==> config.mk <==
export PLATFORM = asap7
export DESIGN_NAME = i2c_bus_sequencer
export DESIGN_NICKNAME = d
export VERILOG_FILES = /design/src/rtl/i2c_bus_sequencer.sv
export SDC_FILE = /design/constraint.sdc
export NUM_CORES = 1
export LEC_CHECK = 0
export BUFFER_PORTS_ARGS = -buffer_cell BUFx4_ASAP7_75t_R
export CORE_ASPECT_RATIO = 1.2
export CORE_MARGIN = 2
export CORE_UTILIZATION = 55
export CORNER = TC
export DETAILED_ROUTE_END_ITERATION = 10
export HOLD_SLACK_MARGIN = 5.0
export PLACE_DENSITY = 0.81
export SYNTH_ARGS = -nofsm -noshare
export SYNTH_HDL_FRONTEND = slang
export SYNTH_SLANG_ARGS = --single-unit
==> constraint.sdc <==
# times in ps, capacitances in fF
create_clock -name clk -period 500 [get_ports clk]
set_clock_uncertainty 5 [all_clocks]
set_input_delay 75 -clock clk [delete_from_list [all_inputs] [get_ports clk]]
set_output_delay 75 -clock clk [all_outputs]
set_load 1 [all_outputs]
==> src/rtl/i2c_bus_sequencer.sv <==
// rtl/i2c_bus_sequencer.sv - round-robin shared I2C master sequencing single-byte transactions
module i2c_bus_sequencer #(
    parameter int NUM_REQ = 4,
    parameter int CLK_DIV = 4
) (
    input  logic                 clk,
    input  logic                 rst_n,
    input  logic [NUM_REQ-1:0]   req,
    input  logic [NUM_REQ*7-1:0] req_addr,
    input  logic [NUM_REQ-1:0]   req_rw,
    input  logic [NUM_REQ*8-1:0] req_wdata,
    output logic [NUM_REQ-1:0]   gnt,
    output logic [NUM_REQ-1:0]   done,
    output logic                 nack,
    output logic [7:0]           rdata,
    output logic                 busy,
    output logic                 scl_oe,
    output logic                 sda_oe,
    input  logic                 sda_i
);

    localparam int PW = $clog2(NUM_REQ);
    localparam int CW = $clog2(CLK_DIV);
    localparam logic [CW-1:0] QLAST = CW'(CLK_DIV - 1);
    localparam logic [PW-1:0] PLAST = PW'(NUM_REQ - 1);
    localparam logic [NUM_REQ-1:0] ONE = NUM_REQ'(1);

    typedef enum logic [3:0] {
        S_IDLE, S_START, S_ADDR, S_ADDR_ACK, S_WDATA,
        S_WACK, S_RDATA, S_MNACK, S_STOP, S_DONE
    } state_t;

    state_t          state, state_n;
    logic [CW-1:0]   q_cnt;
    logic [1:0]      qtr, qtr_n;
    logic [2:0]      bit_cnt, bit_n;
    logic            tick, sample;
    logic [PW-1:0]   ptr, sel, cand;
    logic            found;
    int              idx;
    logic [6:0]      sel_addr, lat_addr;
    logic            sel_rw, lat_rw;
    logic [7:0]      sel_wdata, lat_wdata, rx_sr;
    logic [7:0]      addr_byte;
    logic            nack_flag;
    logic            scl_n, sda_n;

    assign tick      = (state != S_IDLE) && (q_cnt == QLAST);
    assign sample    = tick && (qtr == 2'd2);
    assign addr_byte = {lat_addr, lat_rw};

    // round-robin search: first request at or after the pointer, wrapping
    always_comb begin
        found = 1'b0;
        sel   = '0;
        idx   = 0;
        cand  = '0;
        for (int k = 0; k < NUM_REQ; k++) begin
            idx = int'(ptr) + k;
            if (idx >= NUM_REQ) idx = idx - NUM_REQ;
            cand = PW'(idx);
            if (!found && req[cand]) begin
                found = 1'b1;
                sel   = cand;
            end
        end
    end

    // select the candidate requester's transaction fields
    always_comb begin
        sel_addr  = '0;
        sel_rw    = 1'b0;
        sel_wdata = '0;
        for (int i = 0; i < NUM_REQ; i++) begin
            if (sel == PW'(i)) begin
                sel_addr  = req_addr[i*7 +: 7];
                sel_rw    = req_rw[i];
                sel_wdata = req_wdata[i*8 +: 8];
            end
        end
    end

    // next state, quarter and bit position; transitions happen on the tick ending Q3
    always_comb begin
        state_n = state;
        qtr_n   = qtr;
        bit_n   = bit_cnt;
        if (state == S_IDLE) begin
            if (found) begin
                state_n = S_START;
                qtr_n   = 2'd0;
                bit_n   = 3'd0;
            end
        end else if (state == S_DONE) begin
            state_n = S_IDLE;
            qtr_n   = 2'd0;
            bit_n   = 3'd0;
        end else if (tick) begin
            qtr_n = qtr + 2'd1;
            if (qtr == 2'd3) begin
                case (state)
                    S_START: begin
                        state_n = S_ADDR;
                        bit_n   = 3'd0;
                    end
                    S_ADDR: begin
                        bit_n = bit_cnt + 3'd1;
                        if (bit_cnt == 3'd7) state_n = S_ADDR_ACK;
                    end
                    S_ADDR_ACK: begin
                        bit_n   = 3'd0;
                        state_n = nack_flag ? S_STOP : (lat_rw ? S_RDATA : S_WDATA);
                    end
                    S_WDATA: begin
                        bit_n = bit_cnt + 3'd1;
                        if (bit_cnt == 3'd7) state_n = S_WACK;
                    end
                    S_WACK:  state_n = S_STOP;
                    S_RDATA: begin
                        bit_n = bit_cnt + 3'd1;
                        if (bit_cnt == 3'd7) state_n = S_MNACK;
                    end
                    S_MNACK: state_n = S_STOP;
                    S_STOP:  state_n = S_DONE;
                    default: state_n = S_IDLE;
                endcase
            end
        end
    end

    // pad enables computed from the upcoming position so the registered outputs line up with it
    always_comb begin
        scl_n = 1'b0;
        sda_n = 1'b0;
        case (state_n)
            S_START: sda_n = qtr_n[1];
            S_ADDR: begin
                scl_n = ~qtr_n[1];
                sda_n = ~addr_byte[3'd7 - bit_n];
            end
            S_WDATA: begin
                scl_n = ~qtr_n[1];
                sda_n = ~lat_wdata[3'd7 - bit_n];
            end
            S_ADDR_ACK, S_WACK, S_RDATA, S_MNACK: scl_n = ~qtr_n[1];
            S_STOP: begin
                scl_n = (qtr_n == 2'd0);
                sda_n = ~qtr_n[1];
            end
            default: ;
        endcase
    end

    // state, bit-slot position and glitch-free pad enables
    always_ff @(posedge clk or negedge rst_n) begin
        if (!rst_n) begin
            state   <= S_IDLE;
            qtr     <= 2'd0;
            bit_cnt <= 3'd0;
            scl_oe  <= 1'b0;
            sda_oe  <= 1'b0;
        end else begin
            state   <= state_n;
            qtr     <= qtr_n;
            bit_cnt <= bit_n;
            scl_oe  <= scl_n;
            sda_oe  <= sda_n;
        end
    end

    // quarter-period divider, idle at zero so START always begins a fresh quarter
    always_ff @(posedge clk or negedge rst_n) begin
        if (!rst_n) begin
            q_cnt <= '0;
        end else if (state == S_IDLE || tick) begin
            q_cnt <= '0;
        end else begin
            q_cnt <= q_cnt + 1'b1;
        end
    end

    // grant, request latching, bus sampling and completion reporting
    always_ff @(posedge clk or negedge rst_n) begin
        if (!rst_n) begin
            gnt       <= '0;
            done      <= '0;
            busy      <= 1'b0;
            nack      <= 1'b0;
            rdata     <= '0;
            ptr       <= '0;
            lat_addr  <= '0;
            lat_rw    <= 1'b0;
            lat_wdata <= '0;
            rx_sr     <= '0;
            nack_flag <= 1'b0;
        end else begin
            done <= '0;
            if (state == S_IDLE && found) begin
                gnt       <= ONE << sel;
                busy      <= 1'b1;
                ptr       <= (sel == PLAST) ? '0 : sel + 1'b1;
                lat_addr  <= sel_addr;
                lat_rw    <= sel_rw;
                lat_wdata <= sel_wdata;
            end
            if (sample && (state == S_ADDR_ACK || state == S_WACK) && sda_i) begin
                nack_flag <= 1'b1;
            end
            if (sample && state == S_RDATA) begin
                rx_sr <= {rx_sr[6:0], sda_i};
            end
            if (state == S_STOP && state_n == S_DONE) begin
                done <= gnt;
                nack <= nack_flag;
                if (lat_rw && !nack_flag) rdata <= rx_sr;
            end
            if (state == S_DONE) begin
                gnt       <= '0;
                busy      <= 1'b0;
                nack_flag <= 1'b0;
            end
        end
    end

endmodule

==> impl_metrics.py, run 1 <==
metrics = {
    "power": {
        "powerDensity_nw_per_um2": 11400,
        "ir_drop_mv": 3.17,
        "p_leak_nw": 50.0,
    },
    "sta": {
        "worst_pin_slew_ps": 170,
        "post-route-period-util": 0.887,
        "slew_violations": 0,
        "whs_ps": 16.7,
        "rsz0062_at_grt": "false",
        "setup_violations": 0,
        "slew-limit-headroom": 0.469,
        "setup_slack_ps": 56.4,
        "fin_crit_ps": 444,
        "max_freq_mhz": 2250,
        "finalHoldViolCount": 0,
        "setup_tns_ps": 0,
    },
    "cts": {
        "cts_made_buffers": 9,
        "clockRootBuffer": "BUFx2",
        "cts_tree": "done",
        "clk_path_buf_depth": 2,
        "clkLatencyLatePin_ps": 62,
        "h-tree-depth": 3,
        "hold_buffers": 0,
        "post-cts-setup-buffer-count": 0,
        "path_clk_slew_ps": 32,
        "cts_num_sinks": 58,
        "post_cts_resized": 0,
    },
    "final_layout": {
        "drive_above_1_share": 0.412,
        "syn2layout_area_growth_pct": 26.1,
        "nNetsFinal": 593,
        "insertedDiodeCount": 0,
    },
    "synth": {
        "synth-seq-area-share": 0.418,
        "synth_comb_area_leader": "compound AO/OA/AOI/OAI gates",
        "async_flop_share": 1.00,
        "ys_seq_elements": 58,
        "yosys.area_share.adder": 0,
        "syn_inst": 381,
        "avgSynthCellArea_um2": 0.138,
        "netlist_area_um2": 52.6,
        "synthSimpleGateAreaFrac": 0.241,
        "synth_xor_xnor_area_share": 0.00609,
        "synth_warnings": 1,
        "synth_compound_area_frac": 0.255,
        "ys.flop_type": "DFFASRHQNx1",
        "synth_cell_types": 39,
    },
    "floorplan": {
        "die_w_um": 12.9,
        "initial_utilization": 0.565,
        "core_um2": 93.3,
        "dieArea_um2": 190,
        "dieHeight_um": 14.7,
        "ios": 91,
        "rows": 39,
    },
    "routing": {
        "vias": 3920,
        "drtIter0Drc": 141,
        "routed_wl_mm": 1.13,
        "viasPerCell": 6.48,
        "ant_nets": 0,
        "drtPass1Iterations": 4,
        "drcViolationCount": 0,
        "wl_per_cell_um": 1.87,
    },
    "worst_setup_path": {
        "worst-setup-path-type": "reg -> reg",
        "required_ps": 539,
        "slowest_delay_ps": 105,
        "r2r_cells": 8,
        "r2r_slack_ps": 56,
        "cp-end-kind": "register",
        "worstPathCellList": "AND4x1, OR2x2, AOI221x1, NOR2x1, INVx2, AND5x1, NAND2x1, OA21x2",
        "arrival_ps": 482,
        "critPathLaunchType": "register",
        "cp_slowest_cell": "DFFASRHQNx1",
        "cp_max_fo": 16,
    },
    "grt": {
        "grtUsageTotal": 0.0737,
        "gr-total-overflow": 0,
        "grt_pass1_wl_mm": 1.83,
        "first_global_vias": 3729,
        "grt_start_max_net_pins": 59,
    },
    "placement": {
        "port_buffers": 90,
        "place.gp.congestion": 0.598,
        "hpwlAfterDp_um": 931,
        "place_ws_ps": 63.6,
    },
    "status": {
        "status": "finished clean",
    },
    "hold_path": {
        "hp-class": "in -> async",
    },
    "run": {
        "maxCapViolations": 0,
    },
}
## worst max-delay path: cells and delay by family (launching register included)
family / cells / cell delay, ps
buffers and inverters: 1 / 19
AOI/OAI and AO/OA: 2 / 45
DFF: 1 / 105
and+or+nand+nor: 5 / 245
## path summary, 6_finish.rpt
path	start	endpoint
max	state[1]$_DFF_PN0_	rdata[5]$_DFFE_PN0P_
max reg2reg	state[1]$_DFF_PN0_	rdata[5]$_DFFE_PN0P_
min	rst_n	qtr[0]$_DFF_PN0_
min in group clk	sda_i	rx_sr[0]$_DFFE_PN0P_
min reg2reg	busy$_DFFE_PN0P_	busy$_DFFE_PN0P_
max in group asynchronous	rst_n	lat_wdata[6]$_DFFE_PN0P_
## placed cells by master (no fill, tap or decap), types with 2 or more instances in the layout
master / Yosys / layout
AND2x2: 40 / 40
AND3x1: 4 / 4
AND4x1: 4 / 4
AND5x1: 2 / 2
AO21x1: 40 / 40
AO222x2: 16 / 16
AOI211x1: 4 / 4
AOI21x1: 12 / 12
BUFx2: 12 / 10
BUFx3: 3 / 3
BUFx4: 0 / 90
BUFx8: 0 / 2
DFFASRHQNx1: 58 / 58
INVx1: 44 / 44
INVx2: 4 / 4
INVx3: 0 / 2
NAND2x1: 29 / 29
NOR2x1: 21 / 21
OA211x2: 5 / 5
OA21x2: 27 / 27
OA33x2: 2 / 2
OAI21x1: 6 / 6
OR2x2: 5 / 5
OR3x1: 13 / 13
OR4x1: 8 / 8
OR5x1: 3 / 3
TIEHIx1: 1 / 58
## cell usage after synthesis (2+ instances only)
library cell / count / area share
NOR2x1: 21 / 0.035
OR3x1: 13 / 0.022
OA21x2: 27 / 0.052
AND2x2: 40 / 0.066
AND3x1: 4 / 0.0066
NAND2x1: 29 / 0.048
OA211x2: 5 / 0.011
BUFx3: 3 / 0.0050
AOI211x1: 4 / 0.013
OA33x2: 2 / 0.0055
AND4x1: 4 / 0.0078
INVx1: 44 / 0.037
DFFASRHQNx1: 58 / 0.42
AOI21x1: 12 / 0.027
BUFx6f: 4 / 0.011
OR2x2: 5 / 0.0083
OR5x1: 3 / 0.0066
OR4x1: 8 / 0.016
BUFx2: 12 / 0.017
AO222x2: 16 / 0.053
INVx2: 4 / 0.0044
AND5x1: 2 / 0.0044
OAI21x1: 6 / 0.013
AO21x1: 40 / 0.066
## metrics by stage
stage / utilization / total power, mW / instance area (µm²) / cells
global route: 0.712 / 0.785 / 66.4 / 605
CTS: 0.712 / 0.757 / 66.4 / 605
finish: 0.712 / 0.757 / 66.4 / 605
floorplan: - / 0.601 / 55.1 / 438
global placement: 0.696 / 0.658 / 64.9 / 589
detailed placement: 0.696 / 0.664 / 64.9 / 589
## sequential cells by signal, indices dropped and copies added (netlist names), 2 cells and up
register	cells
lat_wdata	8
rdata	8
rx_sr	8
lat_addr	7
done	4
gnt	4
state	4
bit_cnt	3
ptr	2
q_cnt	2
qtr	2
## cells by family after synthesis
group / after synthesis
buffers and inverters: 68
xor gates and xnor gates: 2
AOI/OAI and AO/OA: 116
and+or+nand+nor: 136
DFF: 58
other: 1
## layout make-up
class | instances | area [µm²]
multi-input cells | 254 | 26.5
inverters | 48 | 2.16
tie cells | 58 | 2.54
clock inverters | 3 | 0.248
clock buffers | 13 | 1.28
fillers | 510 | 26.8
repair buffers | 93 | 9.45
well taps | 78 | 2.27
flip-flops and latches | 58 | 22.0
## per-layer routing
layer  track usage  vias up  share of wire  wire length (µm)
M1               -     1550              -                 -
M2           0.134     2072           0.33               367
M3           0.147      260           0.47               534
M4          0.0580       38           0.17               195
M5          0.0249        0          0.029                33
M6               0        0              0                 0
M7               0        -              0                 0
## report_power, final
part	internal, mW	switching [mW]
logic	0.209	0.182
registers	0.209	0.0625
clock network	0.0443	0.0507
(Power assumes the default switching activity.)
==> run 2: changes to the inputs <==
==> config.mk (replaced) <==
export PLATFORM = asap7
export DESIGN_NAME = i2c_bus_sequencer
export DESIGN_NICKNAME = d
export VERILOG_FILES = /design/src/rtl/i2c_bus_sequencer.sv
export SDC_FILE = /design/constraint.sdc
export NUM_CORES = 1
export LEC_CHECK = 0
export BUFFER_PORTS_ARGS = -buffer_cell BUFx2_ASAP7_75t_R
export CORE_ASPECT_RATIO = 1.2
export CORE_MARGIN = 2
export CORE_UTILIZATION = 40
export CORNER = TC
export DETAILED_ROUTE_END_ITERATION = 10
export HOLD_SLACK_MARGIN = 5.0
export SYNTH_ARGS = -nofsm -noshare
export SYNTH_HDL_FRONTEND = slang
export SYNTH_SLANG_ARGS = --single-unit
==> impl_metrics.py, run 2 (synthesized netlist as in run 1, its figures left out) <==
metrics = {
    "run": {
        "maxCapViolations": 0,
    },
    "grt": {
        "gr-total-overflow": 0,
        "first_global_vias": 3582,
        "grt_pass1_wl_mm": 1.86,
        "grtUsageTotal": 0.0594,
        "grt_start_max_net_pins": 33,
    },
    "cts": {
        "clockRootBuffer": "BUFx4",
        "hold_buffers": 0,
        "clk_path_buf_depth": 2,
        "post-cts-setup-buffer-count": 0,
        "clkLatencyLatePin_ps": 61,
        "cts_tree": "done",
        "h-tree-depth": 3,
        "cts_num_sinks": 58,
        "cts_made_buffers": 9,
        "path_clk_slew_ps": 21,
        "post_cts_resized": 0,
    },
    "routing": {
        "wl_per_cell_um": 1.89,
        "viasPerCell": 6.20,
        "routed_wl_mm": 1.17,
        "drtIter0Drc": 104,
        "dr_wl_m3_um": 537,
        "route.m4.wl_um": 179,
        "drtPass1Iterations": 5,
        "vias": 3834,
        "drcViolationCount": 0,
        "ant_nets": 0,
        "m2_length_um": 422,
    },
    "sta": {
        "slew-limit-headroom": 0.540,
        "finalHoldViolCount": 0,
        "setup_violations": 0,
        "max_freq_mhz": 2270,
        "slew_violations": 0,
        "worst_pin_slew_ps": 147,
        "setup_tns_ps": 0,
        "post-route-period-util": 0.880,
        "rsz0062_at_grt": "false",
        "setup_slack_ps": 60.2,
        "fin_crit_ps": 440,
    },
    "final_layout": {
        "syn2layout_area_growth_pct": 22.5,
        "design_area_um2": 64.5,
        "nNetsFinal": 594,
        "instances_no_fill": 618,
        "mostFrequentLayoutCells": "91 x BUFx2, 58 x DFFASRHQNx1, 58 x TIEHIx1",
        "insertedDiodeCount": 0,
        "largest_registers": "lat_wdata (8), rdata (8), rx_sr (8)",
        "layout_commonest_cell": "BUFx2",
        "drive_above_1_share": 0.413,
    },
    "worst_setup_path": {
        "arrival_ps": 479,
        "worst-setup-path-type": "reg -> reg",
        "critPathLaunchType": "register",
        "required_ps": 539,
        "r2r_slack_ps": 60,
        "cp_max_fo": 16,
        "cp-end-kind": "register",
    },
    "floorplan": {
        "core_um2": 126,
        "initial_utilization": 0.418,
        "dieArea_um2": 240,
        "ios": 91,
        "die_w_um": 14.5,
        "dieHeight_um": 16.6,
        "rows": 45,
    },
    "placement": {
        "placedCellCount": 602,
        "port_buffers": 90,
        "hpwlAfterDp_um": 960,
        "place_area_um2": 62.7,
        "place.gp.congestion": 0.579,
        "place_ws_ps": 61.0,
    },
    "power": {
        "swShare": 0.387,
        "comb_power_share": 0.496,
        "net-switching-power_mw": 0.292,
        "p_seq_frac": 0.358,
        "intPower_mw": 0.462,
        "ir_drop_mv": 3.20,
        "p_clk_frac": 0.146,
        "p_leak_nw": 45.2,
        "powerDensity_nw_per_um2": 11700,
        "finalPower_mw": 0.754,
    },
    "status": {
        "status": "finished clean",
    },
    "hold_path": {
        "hp-class": "in -> async",
    },
}
run 2: critical path: stages (launching register included):
cell         delay [ps]
DFFASRHQNx1         100
AND4x1               81
OR2x2                40
AOI221x1             20
NOR2x1               27
INVx2                19
AND5x1               70
NAND2x1              27
OA21x2               25
run 2: metal layers:
layer,vias up,track usage,share of wire
M1,1552,-,-
M2,2035,0.117,0.36
M5,0,0.0170,0.025
M3,212,0.110,0.46
M4,35,0.0494,0.15
M6,0,0,0
M7,-,0,0
run 2: path summary, 6_finish.rpt:
path	start	endpoint	cells past startpoint
max	state[1]$_DFF_PN0_	rdata[3]$_DFFE_PN0P_	8
min	rst_n	qtr[0]$_DFF_PN0_	1
max reg2reg	state[1]$_DFF_PN0_	rdata[3]$_DFFE_PN0P_	8
min reg2reg	busy$_DFFE_PN0P_	busy$_DFFE_PN0P_	1
max in group asynchronous	rst_n	rx_sr[1]$_DFFE_PN0P_	2
min in group clk	sda_i	rx_sr[0]$_DFFE_PN0P_	2
run 2: area by class of cell:
class	instances	area (µm²)
Fill cell	718	61.5
Multi-Input combinational cell	254	26.5
Sequential cell	58	22.0
Tap cell	90	2.62
Timing Repair Buffer	94	6.91
Clock inverter	3	0.248
Tie cell	58	2.54
Inverter	48	2.16
Clock buffer	13	1.55
run 2: stage by stage:
step	hold WS, ps	util
global route	27.5	0.512
finish	30.2	0.512
floorplan	48.8	-
detailed placement	53.8	0.498
global placement	52.1	0.498
CTS	30.7	0.512
run 2: power groups by stage:
stage	clock (mW)	combinational, mW	sequential (mW)
final	0.110	0.374	0.270
after global routing	0.117	0.396	0.275
after CTS	0.112	0.378	0.270
after detailed placement	0	0.377	0.274
after global placement	0	0.374	0.273
after floorplan	0	0.343	0.258
==> run 3: changes to the inputs <==
--- a/config.mk
+++ b/config.mk
@@ -5,13 +5,14 @@
 export SDC_FILE = /design/constraint.sdc
 export NUM_CORES = 1
 export LEC_CHECK = 0
-export BUFFER_PORTS_ARGS = -buffer_cell BUFx2_ASAP7_75t_R
+export BUFFER_PORTS_ARGS = -buffer_cell BUFx4_ASAP7_75t_R
 export CORE_ASPECT_RATIO = 1.2
 export CORE_MARGIN = 2
 export CORE_UTILIZATION = 40
 export CORNER = TC
 export DETAILED_ROUTE_END_ITERATION = 10
 export HOLD_SLACK_MARGIN = 5.0
+export SLEW_MARGIN = 20
 export SYNTH_ARGS = -nofsm -noshare
 export SYNTH_HDL_FRONTEND = slang
 export SYNTH_SLANG_ARGS = --single-unit
==> impl_metrics.py, run 3 (synthesized netlist as in run 1, its figures left out) <==
metrics = {
    "final_layout": {
        "utilization": 0.534,
        "largest_registers": "lat_wdata (8), rdata (8), rx_sr (8)",
        "design_area_um2": 67.3,
        "syn2layout_area_growth_pct": 27.8,
        "drive_above_1_share": 0.414,
        "nNetsFinal": 595,
        "mostFrequentLayoutCells": "99 x BUFx4, 58 x DFFASRHQNx1, 58 x TIEHIx1",
        "n_fill_cell": 698,
        "instances_no_fill": 619,
        "insertedDiodeCount": 0,
        "layout_commonest_cell": "BUFx4",
    },
    "cts": {
        "h-tree-depth": 3,
        "hold_buffers": 0,
        "post-cts-setup-buffer-count": 0,
        "cts_num_sinks": 58,
        "cts_tree": "done",
        "clockRootBuffer": "BUFx4",
        "cts_made_buffers": 9,
        "path_clk_slew_ps": 20,
        "post_cts_resized": 0,
        "clk_path_buf_depth": 2,
        "clkLatencyLatePin_ps": 62,
    },
    "routing": {
        "drtPass1Iterations": 4,
        "route.m4.wl_um": 199,
        "routed_wl_mm": 1.20,
        "dr_wl_m3_um": 542,
        "wl_per_cell_um": 1.93,
        "drcViolationCount": 0,
        "ant_nets": 0,
        "viasPerCell": 6.34,
        "m2_length_um": 425,
        "vias": 3922,
        "drtIter0Drc": 79,
    },
    "status": {
        "status": "finished clean",
    },
    "power": {
        "finalPower_mw": 0.778,
        "intPower_mw": 0.483,
        "ir_drop_mv": 3.36,
        "p_seq_frac": 0.346,
        "p_leak_nw": 50.9,
        "comb_power_share": 0.507,
        "powerDensity_nw_per_um2": 11600,
        "swShare": 0.380,
        "p_clk_frac": 0.148,
        "net-switching-power_mw": 0.295,
    },
    "hold_path": {
        "hp-class": "in -> async",
    },
    "floorplan": {
        "rows": 45,
        "die_w_um": 14.5,
        "ios": 91,
        "initial_utilization": 0.418,
        "dieArea_um2": 240,
        "core_um2": 126,
        "dieHeight_um": 16.6,
    },
    "sta": {
        "finalHoldViolCount": 0,
        "slew-limit-headroom": 0.413,
        "fin_crit_ps": 431,
        "setup_tns_ps": 0,
        "setup_violations": 0,
        "setup_slack_ps": 68.8,
        "whs_ps": 21.5,
        "slew_violations": 0,
        "worst_pin_slew_ps": 188,
        "post-route-period-util": 0.862,
        "max_freq_mhz": 2320,
        "rsz0062_at_grt": "false",
    },
    "worst_setup_path": {
        "worst-setup-path-type": "reg -> reg",
        "critPathLaunchType": "register",
        "cp-end-kind": "register",
        "arrival_ps": 484,
        "cp_max_fo": 13,
        "required_ps": 552,
    },
    "grt": {
        "grtUsageTotal": 0.0618,
        "grt_start_max_net_pins": 59,
        "grt_pass1_wl_mm": 1.94,
        "gr-total-overflow": 0,
        "first_global_vias": 3765,
    },
    "placement": {
        "place_area_um2": 65.4,
        "port_buffers": 90,
        "placedCellCount": 603,
        "place_ws_ps": 66.8,
        "hpwlAfterDp_um": 961,
        "place.gp.congestion": 0.588,
    },
    "run": {
        "maxCapViolations": 0,
    },
}
==> run 3: cell types whose count changed in the layout (fill, tap and decap cells not counted), sizes merged <==
cell,before,now
BUF,107,108
==> run 3: worst paths after layout <==
| check | cells after the start | from | slack, ps | to |
|---|---|---|---|---|
| max in group asynchronous | 1 | rst_n | 411 | lat_addr[0]$_DFFE_PN0P_ |
| max reg2reg | 9 | q_cnt[0]$_DFF_PN0_ | 69 | sda_oe$_DFF_PN0_ |
| min in group clk | 2 | sda_i | 37 | rx_sr[0]$_DFFE_PN0P_ |
| min reg2reg | 1 | busy$_DFFE_PN0P_ | 52 | busy$_DFFE_PN0P_ |
| min | 1 | rst_n | 22 | qtr[0]$_DFF_PN0_ |
| max | 9 | q_cnt[0]$_DFF_PN0_ | 69 | sda_oe$_DFF_PN0_ |
==> run 3: worst max-delay path, stage by stage, from the launching register on <==
cell	delay, ps
DFFASRHQNx1	83
OR4x1	75
OR3x1	44
OA31x2	34
OAI21x1	51
INVx1	40
AND2x2	32
AOI211x1	14
OA33x2	35
NAND3x2	10
==> run 3: cell type report <==
| type | count | area (µm²) | area share |
|---|---|---|---|
| Clock buffer | 13 | 1.65 | 0.0245 |
| Clock inverter | 3 | 0.233 | 0.00347 |
| Inverter | 48 | 2.16 | 0.0321 |
| Multi-Input combinational cell | 254 | 26.5 | 0.393 |
| Sequential cell | 58 | 22.0 | 0.327 |
| Tap cell | 90 | 2.62 | 0.0390 |
| Tie cell | 58 | 2.54 | 0.0377 |
| Timing Repair Buffer | 95 | 9.62 | 0.143 |
==> run 3: layer usage <==
metal | share of wire | global-route usage
M7 | 0 | 0
M6 | 0 | 0
M5 | 0.023 | 0.0182
M4 | 0.17 | 0.0520
M3 | 0.45 | 0.113
M2 | 0.36 | 0.122
==> run 3: power groups by stage <==
stage / logic (mW) / clock network, mW / registers [mW]
finish: 0.394 / 0.115 / 0.269
CTS: 0.397 / 0.116 / 0.270
detailed placement: 0.395 / 0 / 0.273
floorplan: 0.343 / 0 / 0.258
global placement: 0.393 / 0 / 0.272
global route: 0.417 / 0.121 / 0.274
